## config.mk

```make
export PLATFORM = asap7
export DESIGN_NAME = countdown_timer
export DESIGN_NICKNAME = d
export VERILOG_FILES = /design/src/rtl/countdown_timer.sv
export SDC_FILE = /design/constraint.sdc
export NUM_CORES = 1
export LEC_CHECK = 0
export BUFFER_PORTS_ARGS = -buffer_cell BUFx2_ASAP7_75t_R
export CAP_MARGIN = 20
export CORE_MARGIN = 1
export CORE_UTILIZATION = 45
export CORNER = TC
export DETAILED_ROUTE_END_ITERATION = 6
export PLACE_DENSITY = 0.7
export REMOVE_ABC_BUFFERS = 1
export SLEW_MARGIN = 40
export SYNTH_ARGS = -nofsm -noshare
export SYNTH_HDL_FRONTEND = slang
export SYNTH_SLANG_ARGS = --single-unit
```

## constraint.sdc

```tcl
# times in ps, capacitances in fF
create_clock -name clk -period 270 [get_ports clk]
set_input_delay 13.5 -clock clk [delete_from_list [all_inputs] [get_ports clk]]
set_output_delay 13.5 -clock clk [all_outputs]
set_load 0.5 [all_outputs]
```

## src/rtl/countdown_timer.sv

```systemverilog
// rtl/countdown_timer.sv - loadable down-counter with terminal-count pulse and auto-reload
module countdown_timer #(
  parameter int WIDTH = 3
) (
  input  logic             clk,
  input  logic             reset,
  input  logic             enable,
  input  logic             load,
  input  logic [WIDTH-1:0] load_value,
  input  logic             reload,
  output logic [WIDTH-1:0] count,
  output logic             zero,
  output logic             tc,
  output logic             running
);

  localparam logic [1:0] IDLE = 2'd0;
  localparam logic [1:0] RUN  = 2'd1;
  localparam logic [1:0] DONE = 2'd2;

  localparam logic [WIDTH-1:0] ONE = WIDTH'(1);

  logic [1:0]       state;
  logic [WIDTH-1:0] reload_reg;

  assign zero    = (count == '0);
  assign running = (state == RUN);

  always_ff @(posedge clk) begin
    if (reset) begin
      count      <= '0;
      reload_reg <= '0;
      state      <= IDLE;
      tc         <= 1'b0;
    end else if (load) begin
      // A zero load parks the timer in DONE so RUN never holds a zero count
      count      <= load_value;
      reload_reg <= load_value;
      state      <= (load_value != '0) ? RUN : DONE;
      tc         <= 1'b0;
    end else begin
      tc <= 1'b0;
      case (state)
        RUN: begin
          if (enable) begin
            if (count == ONE) begin
              tc <= 1'b1;
              if (reload) begin
                count <= reload_reg;
              end else begin
                count <= '0;
                state <= DONE;
              end
            end else begin
              count <= count - ONE;
            end
          end
        end
        IDLE, DONE: begin
          state <= state;
        end
        default: begin
          state <= IDLE;
        end
      endcase
    end
  end

endmodule

```

==> metrics.md, run 1 <==
| Metric | Value |
|---|---|
| Post-DP HPWL | about 110 µm |
| Worst-Skew Late Latency | roughly 38 ps |
| Max_slew headroom | 79.74% |
| Yosys warnings | 1 |
| Clock-pin slew on the worst setup and hold paths | between 15 and 20 ps |
| Cell taking the most area after synthesis | DFFHQNx1 |
| Setup crit end kind | flip-flop |
| GR Util M3 | a little under a tenth |
| Hold_buf cts | 1 |
| Antenna cells | 0 |
| Overall die height | slightly above 6 µm |
| Internal Power | about 0.07 mW |
| Worst slew pin tran | 64.84 ps |
| CTS Buf Count | 3 |
| Netlist cell types | 22 |
| Hold Path Class | input pin to flip-flop |
| Wire length per cell | ~1.2 µm |
| Req. time, crit path | ~300 ps |
| Slew Limit Fails | 0 |
| Detailed-route via count | about 600 |
| Slowest cell on crit path | DFFHQNx1 |
| Reg2Reg Depth | 4 |
| Max-cap violation count | 0 |
| Core area | between 15 and 20 µm² |
| # rows | 14 |
| Gate power share | around 23% |
| Number of global-route vias before repair | 598 |
| Setup ws final | 69.66 ps |
| Yosys reg bits | 9 |
| CP Launch Type | flip-flop |
| Area Growth Syn to Fin | 27.87% |
| CP Class | flip-flop to flip-flop |
| Synth Instances | slightly above 60 |
| Final nets | 87 |
| P_leak | between 7 and 8 nW |
| Reg-to-Reg End | state[1] |
| RSZ-0062 raised after global routing | no |
| Net Sw Frac | 27.72% |
| Grt total ovfl | 0 |
| Setup tns final | 0 ps |
| CP Depth | 4 |
| Most frequent cells in the layout | 18 x BUFx2, 10 x INVx1, 9 x DFFHQNx1 |
| Largest net degree at the start of global routing | 14 |
| VDD IR max | 2008 µV |
| Share of cells above drive strength 1 | 43.59% |
| Dominant cells by area after synthesis | DFFHQNx1 36%, OA211x2 7.9%, NAND2x1 7.1% |
| Cell area after layout | ~9.4 µm² |
| Gr usage total | under 10% |
| # IOs | 14 |
| Switching power | approximately 0.027 mW |
| Outcome | complete, no violations |
| Vias per inst | around 5.6 |
| CTS max path bufs | 2 |
| CP arrival | 227 ps |
| M4 Usage GRT | about 2.5% |
| Filler cells | between 70 and 80 |
| GR Util M2 | ~10% |
| FMAX | between 4000 and 5000 MHz |
| Worst Hold Endpoint | state[0] |
| Syn Area/Cell | 0.1209 µm² |
| Crit-path leading delay family | simple AND/OR/NAND/NOR gates |
| CTS tree | done |
| Routed wl M4 | between 10 and 15 µm |
| Detailed-route DRC error count | 0 |
| Crit path time final | 200.3 ps |
| Seq pwr share | a little under half |
| Clock H-tree levels | 1 |
| Sequential area share after synthesis | a little over a third |
| Sink Count | 9 |
| 1st-iter DRT viols | 14 |
| HP Start | reset |
| Post-CTS setup repair buffer count | 0 |
| Die X | between 6 and 7 µm |
| Total wire length | between 100 and 150 µm |
| Hold Crit Depth | 3 |
| Setup violators final | 0 |
| DP Worst Slack | around 69 ps |
| PD cells | 10200 nW/µm² |
| Post-synth top area share | ~36% |
| Crit path cell chain | AND2x4 > AND4x1 > AO21x1 > AND3x2 |
| Final hold violation count | 0 |
| R2r setup slk | roughly 70 ps |
| Wire length of the first global-routing pass | roughly 230 µm |
| WL M2 | ~50 µm |
| Clk pwr share | between 20% and 30% |
| Global route hottest layer | M2 |
| Post-CTS sizing | 0 |
| Crit-path max cell delay | approximately 76 ps |
| RR Startpoint | count[2] |
| Fin Hold WS | 7.727 ps |
| ANT nets after route | 0 |
| Placed cell area | 9.069 µm² |
| Max FO, Critical Path | 7 |
| Worst path buffer plus inverter count | 0 |
| Die area | ~37 µm² |
| Clock Tree Root | BUFx2 |
| Post-synthesis cell area | 7.377 µm² |
| Tcrit/Tclk final | ~74% |
| RePlAce Congestion | about 0.47 |
| Port bufs | 13 |
| TritonRoute pass-1 iters | 2 |
| M3 wire len | a little under 60 µm |
| Most common cell after layout, fill and taps aside | BUFx2 |
| Setup Skew | around 2.1 ps |
| Starting Density | between 40% and 50% |
## cell families (layout without fill, tap and decap cells)
kind of cell	after synthesis	after routing	share of synthesized area, %
AO/OA/AOI/OAI	19	19	29.45
AND/OR/NAND/NOR	21	21	26.88
buffers and inverters	12	29	8.103
flip-flops	9	9	35.57
## cell usage after synthesis, drive strengths merged
cell	number
OR4	1
AND3	5
NOR2	2
BUF	1
OA21	4
NAND2	6
INV	11
OR2	1
OA31	1
AND5	1
AO21	5
AOI211	1
OR3	2
DFFHQN	9
OAI21	1
AND4	1
AOI21	2
AND2	2
OA211	5
## worst max path at each step
stage             start        to  slack, ps
4_1_cts        count[2]  state[1]         71
3_3_place_gp   count[2]  state[1]         71
2_1_floorplan  count[2]  state[1]         75
3_5_place_dp   count[2]  state[1]         69
6_report       count[2]  state[1]         70
5_1_grt        count[2]  state[1]         67
## cell type report
type	instances	area (µm²)	share of cell area, %
Timing Repair Buffer	14	1.021	10.82
Multi-Input combinational cell	40	4.155	44.05
Sequential cell	9	2.624	27.82
Tap cell	28	0.8165	8.655
Clock buffer	4	0.2916	3.091
Inverter	11	0.5249	5.564
## power groups by stage
| stage | clock network, mW | registers (mW) | logic [mW] |
|---|---|---|---|
| floorplan | 0 | 0.0465 | 0.0152 |
| global placement | 0 | 0.0468 | 0.0221 |
| detailed placement | 0 | 0.0469 | 0.0220 |
| CTS | 0.0287 | 0.0456 | 0.0223 |
| global route | 0.0299 | 0.0458 | 0.0234 |
| finish | 0.0283 | 0.0457 | 0.0222 |
## per-layer routing
metal	vias to the layer above	part of all wire (%)
M1	244	-
M2	306	38
M3	38	45
M4	10	11
M5	0	3.8
M6	0	0
M7	-	0
## through the flow
| stage | power (mW) | util, % | instances |
|---|---|---|---|
| floorplan | 0.06163 | - | 60 |
| global placement | 0.06890 | 60.04 | 101 |
| detailed placement | 0.06889 | 60.04 | 101 |
| CTS | 0.09656 | 62.45 | 106 |
| global route | 0.09911 | 62.45 | 106 |
| finish | 0.09619 | 62.45 | 106 |
## worst reg2reg max path: cells and delay by family (launching register included)
kind / cells / stage delay (ps)
flops: 1 / 76
simple gates: 3 / 92
compound gates: 1 / 21
(Power assumes the default switching activity.)
==> run 2: changes to the inputs <==
- ABC_AREA: default -> 1
- PLACE_DENSITY: 0.7 -> 0.72
- clock period: 270 -> 180 ps (I/O delays scaled with it)
==> metrics.md, run 2 <==
| Metric | Value |
|---|---|
| Outcome | complete, no violations |
| Worst-Skew Late Latency | 39 ps |
| Non-filler cells, final | roughly 130 |
| Hold Path Class | input pin to flip-flop |
| # rows | 15 |
| Setup violators final | 0 |
| Setup Skew | 2.378 ps |
| Internal Power | 0.1092 mW |
| Synth cell count leaders | 10 x AOI21x1, 9 x DFFHQNx1, 8 x INVx1, 8 x NAND2x1, 5 x AO21x1 |
| Placed cell area | 10.28 µm² |
| Design Power | ~0.16 mW |
| CTS tree | done |
| Ys flop type | DFFHQNx1 |
| Gate power share | 30.4% |
| Max-cap violation count | 0 |
| CTS max path bufs | 2 |
| DP Worst Slack | between 3 and 4 ps |
| Dominant cells by area after synthesis | DFFHQNx1 31%, AOI21x1 14%, NAND2x1 8.3% |
| TritonRoute pass-1 iters | 2 |
| Gr usage total | 4.866% |
| Clock Tree Root | BUFx2 |
| FMAX | around 5800 MHz |
| Post-CTS sizing | 0 |
| Seq pwr share | about two fifths |
| Yosys warnings | 1 |
| Overall die height | about 6.3 µm |
| M3 wire len | 67 µm |
| Die X | between 6 and 7 µm |
| Most frequent cells in the layout | 20 x BUFx2, 10 x AOI21x1, 9 x DFFHQNx1, 9 x BUFx3 |
| CP Launch Type | flip-flop |
| Cell taking the most area after synthesis | DFFHQNx1 |
| Req. time, crit path | 207 ps |
| Switching power | just under 0.05 mW |
| Clock H-tree levels | 1 |
| Tcrit/Tclk final | between 90% and 100% |
| Wire length of the first global-routing pass | 249 µm |
| Ys async rst share | 0% |
| Number of global-route vias before repair | roughly 600 |
| Largest net degree at the start of global routing | 10 |
| Post-DP HPWL | roughly 110 µm |
| Area Growth Syn to Fin | 32.88% |
| Crit path time final | around 170 ps |
| Most common cell after layout, fill and taps aside | BUFx2 |
| VDD IR max | between 4000 and 5000 µV |
| Syn Area/Cell | approximately 0.12 µm² |
| P_leak | around 8.9 nW |
| Wire length per cell | between 1 and 1.5 µm |
| Grt total ovfl | 0 |
| Final Util | 64.47% |
| RePlAce Congestion | between 0.4 and 0.5 |
| Final nets | about 110 |
| CTS Buf Count | 3 |
| Sink Count | 9 |
| Yosys reg bits | 9 |
| Detailed-route DRC error count | 0 |
| Max FO, Critical Path | 4 |
| Clk pwr share | roughly 28% |
| PD cells | 14130 nW/µm² |
| Cell area after layout | ~11 µm² |
| CP Class | flip-flop to flip-flop |
| Max_slew headroom | between 80% and 90% |
| CP arrival | 200 ps |
| Routed wl M4 | around 12 µm |
| Clock-pin slew on the worst setup and hold paths | 19 ps |
| Synth Instances | 70 |
| Setup crit end kind | flip-flop |
| Antenna cells | 0 |
| Netlist cell types | 21 |
| Starting Density | roughly half |
| Worst slew pin tran | 47.42 ps |
| Final hold violation count | 0 |
| Post-synthesis cell area | approximately 8.4 µm² |
| Setup ws final | ~6.2 ps |
| 1st-iter DRT viols | 5 |
| ANT nets after route | 0 |
| Detailed-route via count | ~630 |
| Die area | roughly 40 µm² |
| Slew Limit Fails | 0 |
| WL M2 | around 56 µm |
| Core area | 17.28 µm² |
| Vias per inst | 5.016 |
| Net Sw Frac | a little under a third |
| Dpl cells | about 120 |
| Port bufs | 13 |
| Share of cells above drive strength 1 | 42.71% |
| Fin Hold WS | roughly 8.5 ps |
| # IOs | 14 |
| Total wire length | roughly 140 µm |
| Count leader, synth | AOI21x1 |
| Setup tns final | 0 ps |
| Sequential area share after synthesis | 31.30% |
| Post-synth top area share | a little under a third |
run 2: changes by cell type after synthesis, moves of 2 or more:
cell	previous run	this run
OA21x2	4	2
BUFx6f	0	2
OA211x2	5	0
NAND2x1	6	8
AOI21x1	2	10
INVx2	0	3
INVx1	10	8
AND2x2	1	3
NAND3x1	0	2
NOR2x1	2	4
OAI21x1	1	3
run 2: cell families (layout without fill, tap and decap cells):
| logic type | Yosys count | count (layout) | synth area share [%] |
|---|---|---|---|
| simple gates | 24 | 24 | 28.52 |
| flops | 9 | 9 | 31.30 |
| xor+xnor | 1 | 1 | 1.913 |
| compound gates | 20 | 20 | 25.74 |
| buf+inv | 16 | 42 | 12.52 |
run 2: layout make-up:
cell class	instances	area, µm²
Clock buffer	4	0.2916
Fill cell	110	6.138
Multi-Input combinational cell	45	4.709
Inverter	13	0.6853
Timing Repair Buffer	25	1.954
Tap cell	30	0.8748
Sequential cell	9	2.624
run 2: final timing paths:
path                    to          start  slack (ps)  cells past startpoint
max               count[1]       state[1]           6                      6
max reg2reg       count[1]       state[1]           6                      6
min reg2reg  reload_reg[2]  reload_reg[2]          67                      3
min               state[1]          reset           9                      3
run 2: layer usage:
layer	vias to the layer above	GRT usage [%]	share of wire [%]
M1	274	-	-
M2	322	10.01	40
M3	28	8.991	48
M4	8	2.268	8.6
M5	0	2.740	2.9
M6	0	0	0
M7	-	0	0
run 2: power by group through the flow:
stage               Clock, mW  Sequential, mW  Combinational (mW)
floorplan                   0          0.0707              0.0258
global placement            0          0.0688              0.0428
detailed placement          0          0.0688              0.0431
CTS                    0.0433          0.0664              0.0452
global route           0.0457          0.0662              0.0506
finish                 0.0436          0.0660              0.0478
run 2: what timing repair did:
item,CTS,global route
hold buffers,2,1
pin swaps,0,1
endpoints found under the setup margin,1,3
hold endpoints to repair,5,1
setup buffers,1,3
run 2: critical path, stage by stage (launching register included):
cell      delay (ps)
DFFHQNx1          65
INVx4             14
NOR2x2            13
AOI21x1           25
INVx2             12
AND2x2            21
AOI21x1           11
==> run 3: changes to the inputs <==
==> constraint.sdc (replaced) <==
# times in ps, capacitances in fF
create_clock -name clk -period 180 [get_ports clk]
set_input_delay 27 -clock clk [delete_from_list [all_inputs] [get_ports clk]]
set_output_delay 27 -clock clk [all_outputs]
set_load 0.5 [all_outputs]
==> metrics.md, run 3 (synthesis results as in run 2) <==
| Metric | Value |
|---|---|
| Top sig layer | M5 |
| Req. time, crit path | about 150 ps |
| Die X | between 6 and 7 µm |
| Starting Density | between 40% and 50% |
| RePlAce Congestion | around 0.47 |
| M3 wire len | roughly 70 µm |
| VDD IR max | between 3000 and 4000 µV |
| RR Startpoint | state[1] |
| Seq pwr share | 40.8% |
| Dpl cells | about 120 |
| CP Launch Type | flip-flop |
| Die area | ~40 µm² |
| Post-DP HPWL | about 120 µm |
| Clock-pin slew on the worst setup and hold paths | ~18 ps |
| Setup tns final | -4.496 ps |
| CTS max path bufs | 2 |
| Internal Power | roughly 0.11 mW |
| Clk pwr share | about 27% |
| Slew Limit Fails | 0 |
| Failing checks | negative setup slack |
| Share of cells above drive strength 1 | between 40 and 50% |
| Reg-to-Reg End | count[2] |
| R2r setup slk | roughly 7.1 ps |
| Sink Count | 9 |
| Most common cell after layout, fill and taps aside | BUFx3 |
| FMAX | between 5000 and 6000 MHz |
| Antenna cells | 0 |
| CP arrival | about 160 ps |
| RSZ-0062 raised after global routing | yes |
| CTS Buf Count | 3 |
| Gate power share | between 30% and 40% |
| Setup ws final | -4.496 ps |
| HP Start | reset |
| Setup crit end kind | primary output |
| Hold Crit Depth | 2 |
| Reg2Reg Depth | 6 |
| Gr usage total | approximately 4.9% |
| # IOs | 14 |
| Clock H-tree levels | 1 |
| Number of global-route vias before repair | 622 |
| P_leak | about 10 nW |
| Max FO, Critical Path | 3 |
| Final nets | roughly 110 |
| Routed wl M4 | around 13 µm |
| Tcrit/Tclk final | 102.5% |
| Worst slew pin tran | roughly 48 ps |
| PD cells | 14040 nW/µm² |
| Max-cap violation count | 0 |
| Hold_buf cts | 0 |
| Detailed-route via count | between 600 and 700 |
| # rows | 15 |
| Largest net degree at the start of global routing | 10 |
| Wire length per cell | roughly 1.1 µm |
| Wire length of the first global-routing pass | around 250 µm |
| Non-filler cells, final | roughly 130 |
| CTS tree | done |
| Detailed-route DRC error count | 0 |
| Port bufs | 13 |
| Grt total ovfl | 0 |
| CP Class | flip-flop to primary output |
| Clock Tree Root | BUFx2 |
| Outcome | complete, but fails checks |
| Setup Skew | roughly 2.2 ps |
| Core area | 17.28 µm² |
| Final Util | 66.67% |
| Switching power | around 0.05 mW |
| Setup violators final | 1 |
| ANT nets after route | 0 |
| Max_slew headroom | between 80% and 90% |
| 1st-iter DRT viols | 0 |
| WL M2 | between 50 and 60 µm |
| Worst Hold Endpoint | reload_reg[1] |
| Vias per inst | 5.155 |
| Hold Path Class | input pin to flip-flop |
| Crit path time final | roughly 180 ps |
| Total wire length | around 150 µm |
| Area Growth Syn to Fin | 37.40% |
| Net Sw Frac | a little under a third |
| Overall die height | between 6 and 7 µm |
| Filler cells | roughly 110 |
| TritonRoute pass-1 iters | 1 |
| Most frequent cells in the layout | 17 x BUFx3, 15 x BUFx2, 10 x AOI21x1 |
| Worst-Skew Late Latency | 39 ps |
| Final hold violation count | 0 |
[run 3: cell types whose count changed in the layout (fill, tap and decap cells not counted), sizes merged]
cell	change
BUF	+3
[run 3: repair_timing]
action	in CTS	in global routing
endpoints found under the setup margin	3	4
resized for setup	3	2
setup buffers	7	2
gates cloned	0	0
[run 3: layout make-up]
| class | count | area [µm²] | share of cell area, % |
|---|---|---|---|
| clock buffers | 4 | 0.2916 | 2.532 |
| inverters | 13 | 0.7290 | 6.329 |
| multi-input cells | 45 | 4.709 | 40.89 |
| flip-flops and latches | 9 | 2.624 | 22.78 |
| well taps | 30 | 0.8748 | 7.595 |
| repair buffers | 28 | 2.289 | 19.87 |
[run 3: worst max path at each step]
stage                     endpoint  startpoint  cells past startpoint
final                         zero    count[1]                      3
after CTS                     zero    count[1]                      3
after global placement    count[1]    state[1]                      6
after global routing          zero    count[1]                      3
after floorplan           count[1]    state[1]                      6
after detailed placement  count[2]    state[1]                      6
[run 3: power groups by stage]
stage	registers [mW]	clock network (mW)	logic [mW]
after floorplan	0.0707	0	0.0258
after global placement	0.0688	0	0.0433
after detailed placement	0.0688	0	0.0436
after CTS	0.0660	0.0441	0.0508
after global routing	0.0661	0.0461	0.0547
final	0.0660	0.0435	0.0522
[run 3: stage by stage]
step           total power, mW  hold WS [ps]  instance area [µm²]  worst slack, ps
3_3_place_gp            0.1121         55.60                10.37            6.205
5_1_grt                 0.1669         10.90                11.52           -10.14
3_5_place_dp            0.1124         55.38                10.37            2.340
4_1_cts                 0.1610         10.61                11.31           -4.464
6_report                0.1618         10.88                11.52           -4.496
2_1_floorplan          0.09648         21.71                8.019            5.740
[run 3: worst max-delay path, cell delays in order (launching register included)]
cell and delay (ps):
DFFHQNx1 55, BUFx3 23, AND3x1 24, BUFx3 16
[run 3: per-layer routing]
metal | vias up | track usage, %
M7 | - | 0
M6 | 0 | 0
M5 | 0 | 2.318
M4 | 6 | 2.784
M3 | 27 | 9.617
M2 | 351 | 9.335
M1 | 281 | -
